<file path="config.mk">
export PLATFORM = asap7
export DESIGN_NAME = rom_stream_reader
export DESIGN_NICKNAME = d
export VERILOG_FILES = /design/src/rtl/rom_stream_reader.sv
export SDC_FILE = /design/constraint.sdc
export NUM_CORES = 1
export LEC_CHECK = 0
export BUFFER_PORTS_ARGS = -buffer_cell BUFx2_ASAP7_75t_R
export CORE_MARGIN = 1
export CORE_UTILIZATION = 50
export CORNER = TC
export CTS_CLUSTER_DIAMETER = 10
export DETAILED_ROUTE_END_ITERATION = 10
export GPL_TIMING_DRIVEN = 0
export MAX_ROUTING_LAYER = M5
export PLACE_DENSITY_LB_ADDON = 0.25
export SYNTH_ARGS = -nofsm -noshare
export SYNTH_HDL_FRONTEND = slang
export SYNTH_SLANG_ARGS = --single-unit
export TNS_END_PERCENT = 100
</file>
<file path="constraint.sdc">
# times in ps, capacitances in fF
create_clock -name clk -period 825 [get_ports clk]
set_clock_uncertainty 5 [all_clocks]
set_input_delay 41.25 -clock clk [delete_from_list [all_inputs] [get_ports clk]]
set_output_delay 41.25 -clock clk [all_outputs]
set_load 3 [all_outputs]
</file>
<file path="src/rtl/rom_stream_reader.sv">
// rom_stream_reader
//
// Reads a programmable burst of consecutive words from a fixed-latency ROM.
// The returned words are buffered in a small FIFO and handed to a downstream
// consumer over a valid/ready stream. The consumer may stall freely. Read
// issue is throttled by a credit check, so the FIFO can never overflow.
//
// Ports:
//   clk              system clock, rising edge
//   rst              asynchronous, active-high reset
//   start            one-cycle burst request, only honoured while idle
//   start_addr       first ROM address of the burst
//   length           number of words to read (0 .. 2^ADDR_WIDTH)
//   busy             high from the cycle after an accepted start until done
//   done             one-cycle pulse after the last word is accepted
//   rom_address      address to the ROM
//   rom_read_enable  read enable to the ROM
//   rom_data_out     ROM read data, valid one cycle after an issued read
//   out_data         word at the head of the FIFO (0 when empty)
//   out_valid        FIFO non-empty
//   out_ready        consumer accepts the head word when valid and ready

module rom_stream_reader #(
    parameter int ADDR_WIDTH = 14,
    parameter int DATA_WIDTH = 24,
    parameter int FIFO_DEPTH = 4
) (
    input  logic                  clk,
    input  logic                  rst,
    input  logic                  start,
    input  logic [ADDR_WIDTH-1:0] start_addr,
    input  logic [ADDR_WIDTH:0]   length,
    output logic                  busy,
    output logic                  done,
    output logic [ADDR_WIDTH-1:0] rom_address,
    output logic                  rom_read_enable,
    input  logic [DATA_WIDTH-1:0] rom_data_out,
    output logic [DATA_WIDTH-1:0] out_data,
    output logic                  out_valid,
    input  logic                  out_ready
);

    localparam int PW = (FIFO_DEPTH > 1) ? $clog2(FIFO_DEPTH) : 1;
    localparam int CW = PW + 1;

    localparam logic [1:0] ST_IDLE  = 2'd0;
    localparam logic [1:0] ST_READ  = 2'd1;
    localparam logic [1:0] ST_DRAIN = 2'd2;

    localparam logic [ADDR_WIDTH-1:0] ADDR_ONE  = {{(ADDR_WIDTH-1){1'b0}}, 1'b1};
    localparam logic [ADDR_WIDTH:0]   LEN_ONE   = {{ADDR_WIDTH{1'b0}}, 1'b1};
    localparam logic [PW-1:0]         PTR_ONE   = {{(PW-1){1'b0}}, 1'b1};
    localparam logic [CW-1:0]         CNT_ONE   = {{(CW-1){1'b0}}, 1'b1};
    localparam logic [CW-1:0]         CNT_FULL  = CW'(FIFO_DEPTH);
    localparam logic [CW:0]           CREDIT_MAX = (CW+1)'(FIFO_DEPTH);

    logic [1:0]            state;
    logic [ADDR_WIDTH-1:0] addr;
    logic [ADDR_WIDTH-1:0] last_addr;
    logic [ADDR_WIDTH:0]   issue_remaining;
    logic [ADDR_WIDTH:0]   accept_remaining;
    logic                  inflight;

    logic [DATA_WIDTH-1:0] fifo_mem [FIFO_DEPTH];
    logic [PW-1:0]         wr_ptr;
    logic [PW-1:0]         rd_ptr;
    logic [CW-1:0]         fifo_count;

    logic [CW:0]           credit_used;
    logic                  issue;
    logic                  push;
    logic                  pop;

    // A read may only be issued if the FIFO still has room for it once the
    // read already in flight (if any) has landed. Pops in the same cycle are
    // deliberately not counted, keeping the check purely registered.
    always_comb begin
        credit_used = {1'b0, fifo_count} + {{CW{1'b0}}, inflight};
        issue       = (state == ST_READ) && (issue_remaining != '0) &&
                      (credit_used < CREDIT_MAX);
        push        = inflight;
        pop         = (fifo_count != '0) && out_ready;
    end

    // The ROM address only moves when a read is issued; otherwise it holds
    // the address of the most recent read.
    assign rom_read_enable = issue;
    assign rom_address     = issue ? addr : last_addr;

    // Empty FIFO shows zero so stale storage never leaks after a reset.
    assign out_valid = (fifo_count != '0);
    assign out_data  = out_valid ? fifo_mem[rd_ptr] : '0;

    // Burst control: address/issue bookkeeping in READ, completion in DRAIN.
    // done is registered, so it appears in the cycle after the final
    // handshake, with busy dropping in that same cycle.
    always_ff @(posedge clk or posedge rst) begin
        if (rst) begin
            state            <= ST_IDLE;
            addr             <= '0;
            last_addr        <= '0;
            issue_remaining  <= '0;
            accept_remaining <= '0;
            inflight         <= 1'b0;
            busy             <= 1'b0;
            done             <= 1'b0;
        end else begin
            done     <= 1'b0;
            inflight <= issue;
            if (issue) begin
                last_addr <= addr;
            end
            case (state)
                ST_IDLE: begin
                    if (start) begin
                        if (length == '0) begin
                            done <= 1'b1;
                        end else begin
                            addr             <= start_addr;
                            issue_remaining  <= length;
                            accept_remaining <= length;
                            busy             <= 1'b1;
                            state            <= ST_READ;
                        end
                    end
                end
                ST_READ: begin
                    if (issue) begin
                        addr            <= addr + ADDR_ONE;
                        issue_remaining <= issue_remaining - LEN_ONE;
                        if (issue_remaining == LEN_ONE) begin
                            state <= ST_DRAIN;
                        end
                    end
                    if (pop) begin
                        accept_remaining <= accept_remaining - LEN_ONE;
                    end
                end
                ST_DRAIN: begin
                    if (pop) begin
                        accept_remaining <= accept_remaining - LEN_ONE;
                    end
                    if ((accept_remaining == '0) ||
                        (pop && (accept_remaining == LEN_ONE))) begin
                        done  <= 1'b1;
                        busy  <= 1'b0;
                        state <= ST_IDLE;
                    end
                end
                default: begin
                    state <= ST_IDLE;
                end
            endcase
        end
    end

    // FIFO storage is not reset; out_data is gated by out_valid instead.
    always_ff @(posedge clk) begin
        if (push) begin
            fifo_mem[wr_ptr] <= rom_data_out;
        end
    end

    // FIFO pointers and occupancy. Depth is a power of two, so the pointers
    // wrap naturally.
    always_ff @(posedge clk or posedge rst) begin
        if (rst) begin
            wr_ptr     <= '0;
            rd_ptr     <= '0;
            fifo_count <= '0;
        end else begin
            if (push) begin
                wr_ptr <= wr_ptr + PTR_ONE;
            end
            if (pop) begin
                rd_ptr <= rd_ptr + PTR_ONE;
            end
            case ({push, pop})
                2'b10:   fifo_count <= fifo_count + CNT_ONE;
                2'b01:   fifo_count <= fifo_count - CNT_ONE;
                default: fifo_count <= fifo_count;
            endcase
        end
    end

    // The credit check must make a push into a full FIFO impossible.
    assert property (@(posedge clk) disable iff (rst)
                     !(push && (fifo_count == CNT_FULL)));

endmodule

</file>
==> results of run 1 <==
-- area by class of cell --
class,count,area [µm²],area share (%)
multi-input cells,622,62.8,40.8
flip-flops and latches,166,54.5,35.4
repair buffers,193,14.6,9.46
plain buffers,69,5.89,3.83
clock buffers,20,4.45,2.89
inverters,87,3.83,2.49
well taps,116,3.38,2.20
tie cells,70,3.06,1.99
clock inverters,10,1.43,0.928
-- power groups by stage --
| stage | clock (µW) | combinational (µW) | sequential (µW) |
|---|---|---|---|
| 6_report | 220 | 973 | 544 |
| 5_1_grt | 229 | 1010 | 551 |
| 4_1_cts | 222 | 972 | 544 |
| 3_5_place_dp | 0 | 962 | 551 |
| 3_3_place_gp | 0 | 955 | 550 |
| 2_1_floorplan | 0 | 797 | 539 |
-- cells in the mapped netlist, types with 18 or more instances --
cell / count / area share [%]
BUFx2: 52 / 3.0
NAND2x1: 66 / 4.5
OA211x2: 64 / 5.9
AO21x1: 118 / 8.1
DFFASRHQNx1: 70 / 21
AO32x1: 18 / 1.7
OR3x1: 24 / 1.7
OA21x2: 46 / 3.7
DFFHQNx1: 96 / 22
OAI22x1: 25 / 2.9
AND3x1: 44 / 3.0
NOR2x1: 107 / 7.4
INVx1: 86 / 3.0
-- repair_timing --
action                    4_1_cts  5_1_grt
hold buffers                   93        0
setup buffers                   0        0
hold endpoints to repair      155        0
-- worst min-delay path, stage by stage --
cell	delay [ps]
BUFx2	15
BUFx2	17
INVx1	7
OA21x2	20
OAI22x1	9
-- worst max path at each step --
| stage | startpoint | endpoint | cells after the start |
|---|---|---|---|
| final | issue_remaining[0] | rom_address[12] | 8 |
| after global routing | issue_remaining[0] | rom_address[11] | 8 |
| after CTS | issue_remaining[0] | rom_address[12] | 8 |
| after detailed placement | issue_remaining[0] | rom_address[12] | 8 |
| after global placement | issue_remaining[0] | rom_address[12] | 8 |
| after floorplan | issue_remaining[0] | rom_address[10] | 7 |
-- metal layers --
layer	vias up	share of wire (%)	GRT usage (%)
M5	0	2.4	2.44
M6	0	0	-
M4	86	9.6	2.40
M7	-	0	-
M1	3782	-	-
M2	5367	41	27.6
M3	593	47	20.9
-- through the flow --
stage	instance area [µm²]	worst slack, ps	cells
after global placement	141	456	1228
after floorplan	130	498	1014
after detailed placement	141	455	1230
after CTS	154	363	1353
after global routing	154	344	1353
final	154	362	1353
-- cell families (layout without fill, tap and decap cells) --
group / count (synthesis) / in the layout
other cells: 1 / 70
flops: 166 / 166
buf+inv: 156 / 379
fa+ha+maj: 1 / 1
simple gates: 302 / 302
compound gates: 313 / 313
xor+xnor: 6 / 6
-- state kept, by name, indices dropped and copies added, names as in the netlist --
register and cells:
done 1, state 2, issue_remaining 15, rd_ptr 2, addr 14, wr_ptr 2, inflight 1, last_addr 14
fifo_mem 96, busy 1, fifo_count 3, accept_remaining 15
-- layout by cell type, fill, tap and decap left out, drive strengths merged, types with 2 or more instances in the layout --
cell type	synthesis	layout
OAI22	25	25
NOR2	107	107
OR3	24	24
AOI22	10	10
OA22	3	3
TIEHI	1	70
NAND2	68	68
AO21	118	118
AND5	5	5
AOI21	15	15
NAND3	4	4
XNOR2	5	5
INV	87	95
OR4	10	10
OA211	64	64
AND3	44	44
OR2	6	6
CKINVDC	0	2
OA21	46	46
BUF	69	282
OAI21	5	5
AO22	4	4
AND4	14	14
AND2	18	18
AO32	21	21
DFFHQN	96	96
DFFASRHQN	70	70
==> metrics.txt, run 1 <==
status finished, final reports clean; largest net degree at the start of global routing 28; min Tclk post-route between 400 and 500 ps; asr flop ratio synth 42.2%; clk sinks ~170; Adder-Cell Fraction of Synth Area 0.103%; maximum VDD drop just over 5 mV; worst-case clock buffer depth 2; overall power 1740 µW; Max Cap Viol 0; Clock transition at path regs ~16 ps; Max H-tree Level 4; first-pass GRT wire length roughly 4500 µm; Sw Share approximately two fifths; setup_tns 0 ps; core area 249 µm²; FILL cells between 1,000 and 1,500; Final Hold Viols 0; crit path buf inv count 3; worst-case reg-to-reg path depth 6; Chip Width between 15 and 20 µm; Post-Syn Area 127 µm²; Comb pwr share a little under three fifths; GP Congestion ~0.63; ratio of cells with drive above 1 in the final layout 36.1%; CP max-delay cell DFFASRHQNx1; Leakage 0.116 µW; Post-synth top flop DFFHQNx1; hold path startpoint start_addr[11]; nature of the critical path startpoint flop; M3 wire len 1370 µm; WL M2 between 1000 and 1500 µm; min-delay worst type input pin to flop; routed length per instance 2.14 µm; 1st-iter DRT viols slightly above 200; Fmax roughly 2200 MHz; Clk pwr share 12.7%; gr ovfl total 0; CTS tree done; Yosys reg bits ~170; worst hold stages 5; Slew @ Worst Pin roughly 110 ps; Worst-Skew Late Latency between 80 and 90 ps; FP Rows 58; Residual DRC 0; Max FO, Critical Path 10; die area around 320 µm²; CP top delay family simple AND/OR/NAND/NOR gates; Initial Utilization 51.1%; largest family of logic cells by synthesized area compound AO/OA/AOI/OAI gates; Area Growth Syn to Fin 21.1%; worst hold margin 5.54 ps; Die Span Y 17.9 µm; Routed WL approximately 2900 µm; sequential share of power a little under a third; WHS Endpoint addr[11]; Pwr per Cell Area between 10,000 and 15,000 nW/µm²; Arrival @ worst endpoint around 420 ps; Util after Layout between 60% and 70%; fin. max-slew vios 0; CTS Buf Count 17; ANT nets after route 0; post-synth cell types 43; internal power 1030 µW; r2r endpoint addr[8]; mean post-synth cell area ~0.13 µm²; vias in the first global route about 9,000; M4 WL about 280 µm; crit path kind flop to output pin; Diodes inserted 0; synth warn 1; cells after synthesis roughly 950; RSZ-0062 raised after global routing false; hpwl dp ~2000 µm; router iterations before antenna repair 4; Compound-Gate Fraction of Synth Area about a quarter; IO buf count about 100; Crit path largest cell delay approximately 80 ps; R2R Setup Slk 487 ps; CTS root buf BUFx4; Slew Limit Headroom 64.5%; Data required, critical path between 700 and 800 ps; xor and xnor area share after synthesis less than 1%; Psw approximately 710 µW; CP endpoint kind output pin; post-synthesis sequential area ratio between 40% and 50%; final worst-path cycle share a little under three fifths; layout net count 1,283; boundary pin count just under 100; all-layer global routing usage between 10% and 20%; Final Setup Violations 0; Reg-to-Reg Start issue_remaining[0]; post-synthesis simple-gate area fraction 22.0%; worst-path cell chain AND4x2 > AND5x2 > OR2x2 > BUFx6f > BUFx3 > NAND2x1 > OA21x2 > BUFx2; DR vias/cell around 7.3; Post-CTS Resized 0; DR vias roughly 10,000
Power figures use the tool's default switching activity.
==> run 2, diff against run 1 <==
--- a/config.mk
+++ b/config.mk
@@ -5,6 +5,7 @@
 export SDC_FILE = /design/constraint.sdc
 export NUM_CORES = 1
 export LEC_CHECK = 0
+export ABC_AREA = 1
 export BUFFER_PORTS_ARGS = -buffer_cell BUFx2_ASAP7_75t_R
 export CORE_MARGIN = 1
 export CORE_UTILIZATION = 50
==> constraint.sdc (replaced) <==
# times in ps, capacitances in fF
create_clock -name clk -period 405 [get_ports clk]
set_clock_uncertainty 5 [all_clocks]
set_input_delay 20.25 -clock clk [delete_from_list [all_inputs] [get_ports clk]]
set_output_delay 20.25 -clock clk [all_outputs]
set_load 3 [all_outputs]
==> run 2 against run 1 <==
  * Synthesized cell count grew 5.3%
  * Wire length grew 1.7%
  * Clock-buffer cell count grew 1
  * Via count grew 4.6%
  * Final cell count grew 11%
  * Design area grew 8.1%
  * Clock power grew 120%
  * First-iteration DRC count shrank 25%
  * Worst hold slack lost 2.1 ps
  * Register-to-register slack lost 460 ps
  * Critical path depth grew 1
  * Utilization grew 2.8 points
  * Critical path type unchanged
  * Largest cell class unchanged
==> metrics.txt, run 2 <==
status finished, final reports clean; Worst-Skew Late Latency a little under 90 ps; first-pass GRT wire length between 4000 and 5000 µm; cells after synthesis between 900 and 1,000; Yosys reg bits ~170; CP max-delay cell DFFASRHQNx1; Post-Syn Area 131 µm²; Diodes inserted 0; M3 wire len around 1500 µm; layout net count between 1,000 and 1,500; boundary pin count approximately 100; placed cell areas about 150 µm²; vias in the first global route about 9,800; Psw 1410 µW; 1st-iter DRT viols approximately 160; FP Rows between 50 and 60; hpwl dp a little under 2000 µm; post-synthesis simple-gate area fraction roughly 22%; largest family of logic cells by synthesized area compound AO/OA/AOI/OAI gates; Slew @ Worst Pin around 110 ps; setup_tns 0 ps; WL M2 between 1000 and 1500 µm; post-synth cell types 31; all-layer global routing usage between 10 and 15%; Arrival @ worst endpoint 364 ps; crit path buf inv count 4; max reg flops 96; Final Hold Viols 0; RSZ-0062 raised after global routing false; router iterations before antenna repair 3; Comb pwr share between 50 and 60%; design area 166 µm²; Final Setup Violations 0; Crit path largest cell delay 70 ps; CTS tree done; Compound-Gate Fraction of Synth Area about 29%; Largest regs fifo_mem (96), accept_remaining (15), issue_remaining (15); Leakage around 0.12 µW; routed length per instance 1.96 µm; ratio of cells with drive above 1 in the final layout 35.2%; Pwr per Cell Area 20,600 nW/µm²; Post-synth top flop DFFHQNx1; Max FO, Critical Path 11; nature of the critical path startpoint flop; min Tclk post-route just under 400 ps; Sw Share approximately two fifths; internal power a little over 2000 µW; post-synth top area cell DFFHQNx1; Slew Limit Headroom around 64%; worst-case clock buffer depth 2; CTS root buf BUFx4; xor and xnor area share after synthesis 2.21%; commonest non-fill, non-tap cell in the layout BUFx2; most frequent cells in the layout 328 x BUFx2, 188 x AO21x1, 135 x NAND2x1; Crit path top cell by count BUFx6f; gr ovfl total 0; most frequent cell after synthesis AO21x1; M4 WL 264 µm; die area between 300 and 400 µm²; synth top area cells DFFHQNx1 21%, DFFASRHQNx1 20%, AO21x1 13%, NAND2x1 9.1%, NOR2x1 8.0%; fin. max-slew vios 0; Util after Layout about 65%; IO buf count 98; Top reg by flops fifo_mem; maximum VDD drop between 9 and 10 mV; core area 257 µm²; Initial Utilization about 50%; post-synthesis sequential area ratio around two fifths; Clock transition at path regs approximately 19 ps; crit path kind flop to output pin; Area Growth Syn to Fin 27.3%; clk sinks ~170; Adder-Cell Fraction of Synth Area 0%; CP endpoint kind output pin; GP Congestion just over 0.6; Clk pwr share 14.0%; synth warn 1; worst-path cell chain NAND2x1 > NOR3x1 > NAND2x2 > OAI21x1 > INVx2 > BUFx6f > BUFx6f > AO21x1 > BUFx2; Fmax around 2600 MHz; Max H-tree Level 4; R2R Setup Slk between 20 and 25 ps; Routed WL between 2000 and 3000 µm; asr flop ratio synth a little over two fifths; DR vias/cell between 6 and 7; Residual DRC 0; CP top delay family buffers and inverters; final worst-path cycle share between 90 and 100%; ANT nets after route 0; Die Span Y approximately 18 µm; mean post-synth cell area 0.131 µm²; Data required, critical path around 380 ps; largest net degree at the start of global routing 28; sequential share of power 30.9%; min-delay worst type input pin to flop; Max Cap Viol 0; commonest cells in the netlist 188 x AO21x1, 136 x NAND2x1, 120 x NOR2x1; Chip Width around 18 µm; CTS Buf Count 17; area share of the largest cell type after synthesis ~21%; DR vias a little over 10,000
==> run 2: changes by cell type in the layout (fill, tap and decap cells not counted), moves of 21 or more <==
cell / delta
OA211x2: -64
OAI21x1: +53
AO21x1: +70
AND3x1: -32
AOI21x1: +34
BUFx2: +85
OAI22x1: -22
NAND2x1: +69
INVx1: -21
==> run 2: layer usage <==
layer	track usage [%]	part of all wire, %	vias to the layer above
M1	-	-	3993
M2	24.6	37	5632
M3	24.6	52	584
M4	2.39	9.0	70
M5	2.03	2.1	0
M6	-	0	0
M7	-	0	-
==> run 2: through the flow <==
stage	std cells	hold slack (ps)	total power (µW)	worst slack, ps
after floorplan	1064	21.5	2540	64.2
after global placement	1280	42.9	2820	24.0
after detailed placement	1282	41.8	2840	21.9
after CTS	1501	0.350	3410	1.63
after global routing	1506	0.445	3550	2.07
final	1506	3.42	3430	15.9
==> run 2: path summary, 6_finish.rpt <==
check	depth (start not counted)	startpoint	to
max	9	issue_remaining[5]	rom_address[9]
min	6	start_addr[4]	addr[4]
max reg2reg	11	issue_remaining[5]	addr[2]
min reg2reg	1	accept_remaining[8]	accept_remaining[8]
max in group asynchronous	8	rst	done
min in group asynchronous	7	rst	last_addr[0]
==> run 2: kinds of logic (layout without fill, tap and decap cells) <==
logic type,Yosys count,count (layout)
AO/OA/AOI/OAI,372,372
XOR/XNOR,18,18
buffers and inverters,124,448
flip-flops,166,166
other,1,70
AND/OR/NAND/NOR,314,314
==> run 2: final cells by class <==
class | instances | area [µm²]
Sequential cell | 166 | 54.5
Clock buffer | 21 | 4.52
Buffer | 57 | 4.46
Tap cell | 118 | 3.44
Inverter | 67 | 3.03
Fill cell | 1357 | 90.7
Clock inverter | 11 | 2.42
Timing Repair Buffer | 292 | 21.9
Tie cell | 70 | 3.06
Multi-Input combinational cell | 704 | 69.1
==> run 2: timing repair <==
item | 4_1_cts | 5_1_grt
hold endpoints to repair | 179 | 0
resized for setup | 9 | 4
setup buffers | 6 | 5
pin swaps | 1 | 2
hold buffers | 181 | 0
endpoints found under the setup margin | 15 | 14
==> run 2: power groups by stage <==
stage	clock network, µW	logic [µW]	registers [µW]
5_1_grt	496	1980	1070
2_1_floorplan	0	1480	1060
3_3_place_gp	0	1750	1070
4_1_cts	481	1880	1060
6_report	479	1890	1060
3_5_place_dp	0	1760	1080
==> run 2: tightest hold or removal path: cells and delay by family <==
family / cells / cell delay (ps)
buffers and inverters: 3 / 50
AOI/OAI and AO/OA: 2 / 28
and+or+nand+nor: 1 / 11
==> run 3, diff against run 2 <==
--- a/config.mk
+++ b/config.mk
@@ -5,8 +5,9 @@
 export SDC_FILE = /design/constraint.sdc
 export NUM_CORES = 1
 export LEC_CHECK = 0
-export ABC_AREA = 1
+export ABC_AREA = 0
 export BUFFER_PORTS_ARGS = -buffer_cell BUFx2_ASAP7_75t_R
+export CAP_MARGIN = 20
 export CORE_MARGIN = 1
 export CORE_UTILIZATION = 50
 export CORNER = TC
==> run 3 against run 2 <==
  * Die area down 2.5%
  * Via count up 0.79%
  * Design area down 2.3%
  * Clock power down 6.3%
  * Sequential power about the same
  * Critical endpoint unchanged
==> metrics.txt, run 3 (synthesis gave the netlist of run 1 again) <==
vias in the first global route between 9,000 and 10,000; internal power ~2200 µW; Pwr per Cell Area 22,700 nW/µm²; CTS Buf Count 17; status finished, final reports clean; Crit path top cell by count AND5x2; CTS tree done; FP Rows a little under 60; Area Growth Syn to Fin 28.0%; final worst-path cycle share 97.3%; worst-case reg-to-reg path depth 8; Die Span Y between 15 and 20 µm; Max FO, Critical Path 10; Psw roughly 1500 µW; Worst-Skew Late Latency 87 ps; Slew Limit Headroom a little over two thirds; commonest non-fill, non-tap cell in the layout BUFx2; DR vias between 10,000 and 15,000; min Tclk post-route 394 ps; all-layer global routing usage between 10% and 20%; CP endpoint kind output pin; Top reg by flops fifo_mem; pre-CTS WS 56.2 ps; worst-case clock buffer depth 2; Clk pwr share ~12%; placed cell areas ~140 µm²; RSZ-0062 raised after global routing true; router iterations before antenna repair 6; IO buf count 98; Initial Utilization between 50% and 60%; nature of the critical path startpoint flop; design area about 160 µm²; die area 322 µm²; max reg flops between 90 and 100; core area about 250 µm²; crit path kind flop to output pin; Util after Layout between 60% and 70%; Crit path largest cell delay ~65 ps; Final Setup Violations 0; Diodes inserted 0; min-delay worst type input pin to flop; first-pass GRT wire length roughly 4800 µm; fin. max-slew vios 0; Arrival @ worst endpoint roughly 370 ps; ANT nets after route 0; layout net count 1,394; Slew @ Worst Pin between 90 and 100 ps; crit path buf inv count 3; sequential share of power between 20 and 30%; largest net degree at the start of global routing 28; crit path launch issue_remaining[11]; worst hold margin 3.20 ps; Routed WL 3020 µm; Fmax 2540 MHz; DR vias/cell between 7 and 8; 1st-iter DRT viols 190; Leakage between 0.1 and 0.15 µW; routed length per instance between 2 and 2.5 µm; Max Cap Viol 0; boundary pin count 99; Final Hold Viols 0; CP max-delay cell DFFASRHQNx1; ratio of cells with drive above 1 in the final layout between 40 and 50%; Comb pwr share roughly three fifths; worst-path cell chain AND5x2 > AND5x2 > OR2x2 > BUFx6f > BUFx12f > NAND2x1 > OA21x2 > BUFx2; Sw Share between 40% and 50%; hpwl dp roughly 2000 µm; Chip Width roughly 18 µm; clk sinks approximately 170; Largest regs fifo_mem (96), accept_remaining (15), issue_remaining (15); Clock transition at path regs 18 ps; hold path startpoint length[9]; worst hold stages 6; CP top delay family simple AND/OR/NAND/NOR gates; most frequent cells in the layout 331 x BUFx2, 118 x AO21x1, 107 x NOR2x1; maximum VDD drop roughly 12 mV; Reg-to-Reg Start state[0]; Max H-tree Level 4; Crit path depth 8; gr ovfl total 0; Data required, critical path 380 ps; CTS root buf BUFx4; worst setup margin 11.1 ps; Residual DRC 0; GP Congestion approximately 0.63
## run 3: through the flow
stage	std cells	total power [µW]	TNS [ps]
after global placement	1228	3070	0
after CTS	1456	3650	0
final	1464	3690	0
after global routing	1464	3810	-2.39
after floorplan	1014	2720	0
after detailed placement	1230	3080	0
## run 3: timing repair
item | 4_1_cts | 5_1_grt
endpoints found under the hold margin | 174 | 1
hold buffers | 182 | 1
pin swaps | 4 | 3
endpoints found under the setup margin | 14 | 13
resized for setup | 5 | 4
setup buffers | 14 | 7
cloned | 0 | 0
## run 3: area by class of cell
| type | count | area [µm²] |
|---|---|---|
| buffer | 69 | 6.15 |
| clock buffer | 20 | 4.45 |
| clock inverter | 10 | 1.43 |
| fill | 1342 | 86.0 |
| inverter | 87 | 3.83 |
| multi-input combinational | 622 | 62.8 |
| sequential | 166 | 54.5 |
| tap | 116 | 3.38 |
| tie | 70 | 3.06 |
| timing repair buffer | 304 | 23.0 |
## run 3: worst min-delay path, cell delays in order
cell and delay, ps:
BUFx2 15, BUFx2 18, BUFx2 20, AOI22x1 10
BUFx2 18, OAI22x1 7
## run 3: per-layer routing
layer / global-route usage [%] / vias up / wire length, µm
M7: - / - / 0
M6: - / 0 / 0
M5: 2.56 / 0 / 71
M4: 2.32 / 89 / 341
M3: 22.3 / 696 / 1440
M2: 28.5 / 5571 / 1160
M1: - / 4004 / -
## run 3: final timing paths
path,to,slack [ps]
max reg2reg,addr[8],41
min reg2reg,last_addr[1],51
max in group asynchronous,accept_remaining[13],331
min in group asynchronous,last_addr[5],5
max,rom_address[9],11
min,issue_remaining[9],3
## run 3: power groups by stage
stage | logic [µW] | registers [µW] | clock network, µW
after floorplan | 1620 | 1100 | 0
after global routing | 2240 | 1110 | 465
final | 2150 | 1090 | 449
after detailed placement | 1960 | 1120 | 0
after CTS | 2100 | 1090 | 452
after global placement | 1950 | 1120 | 0
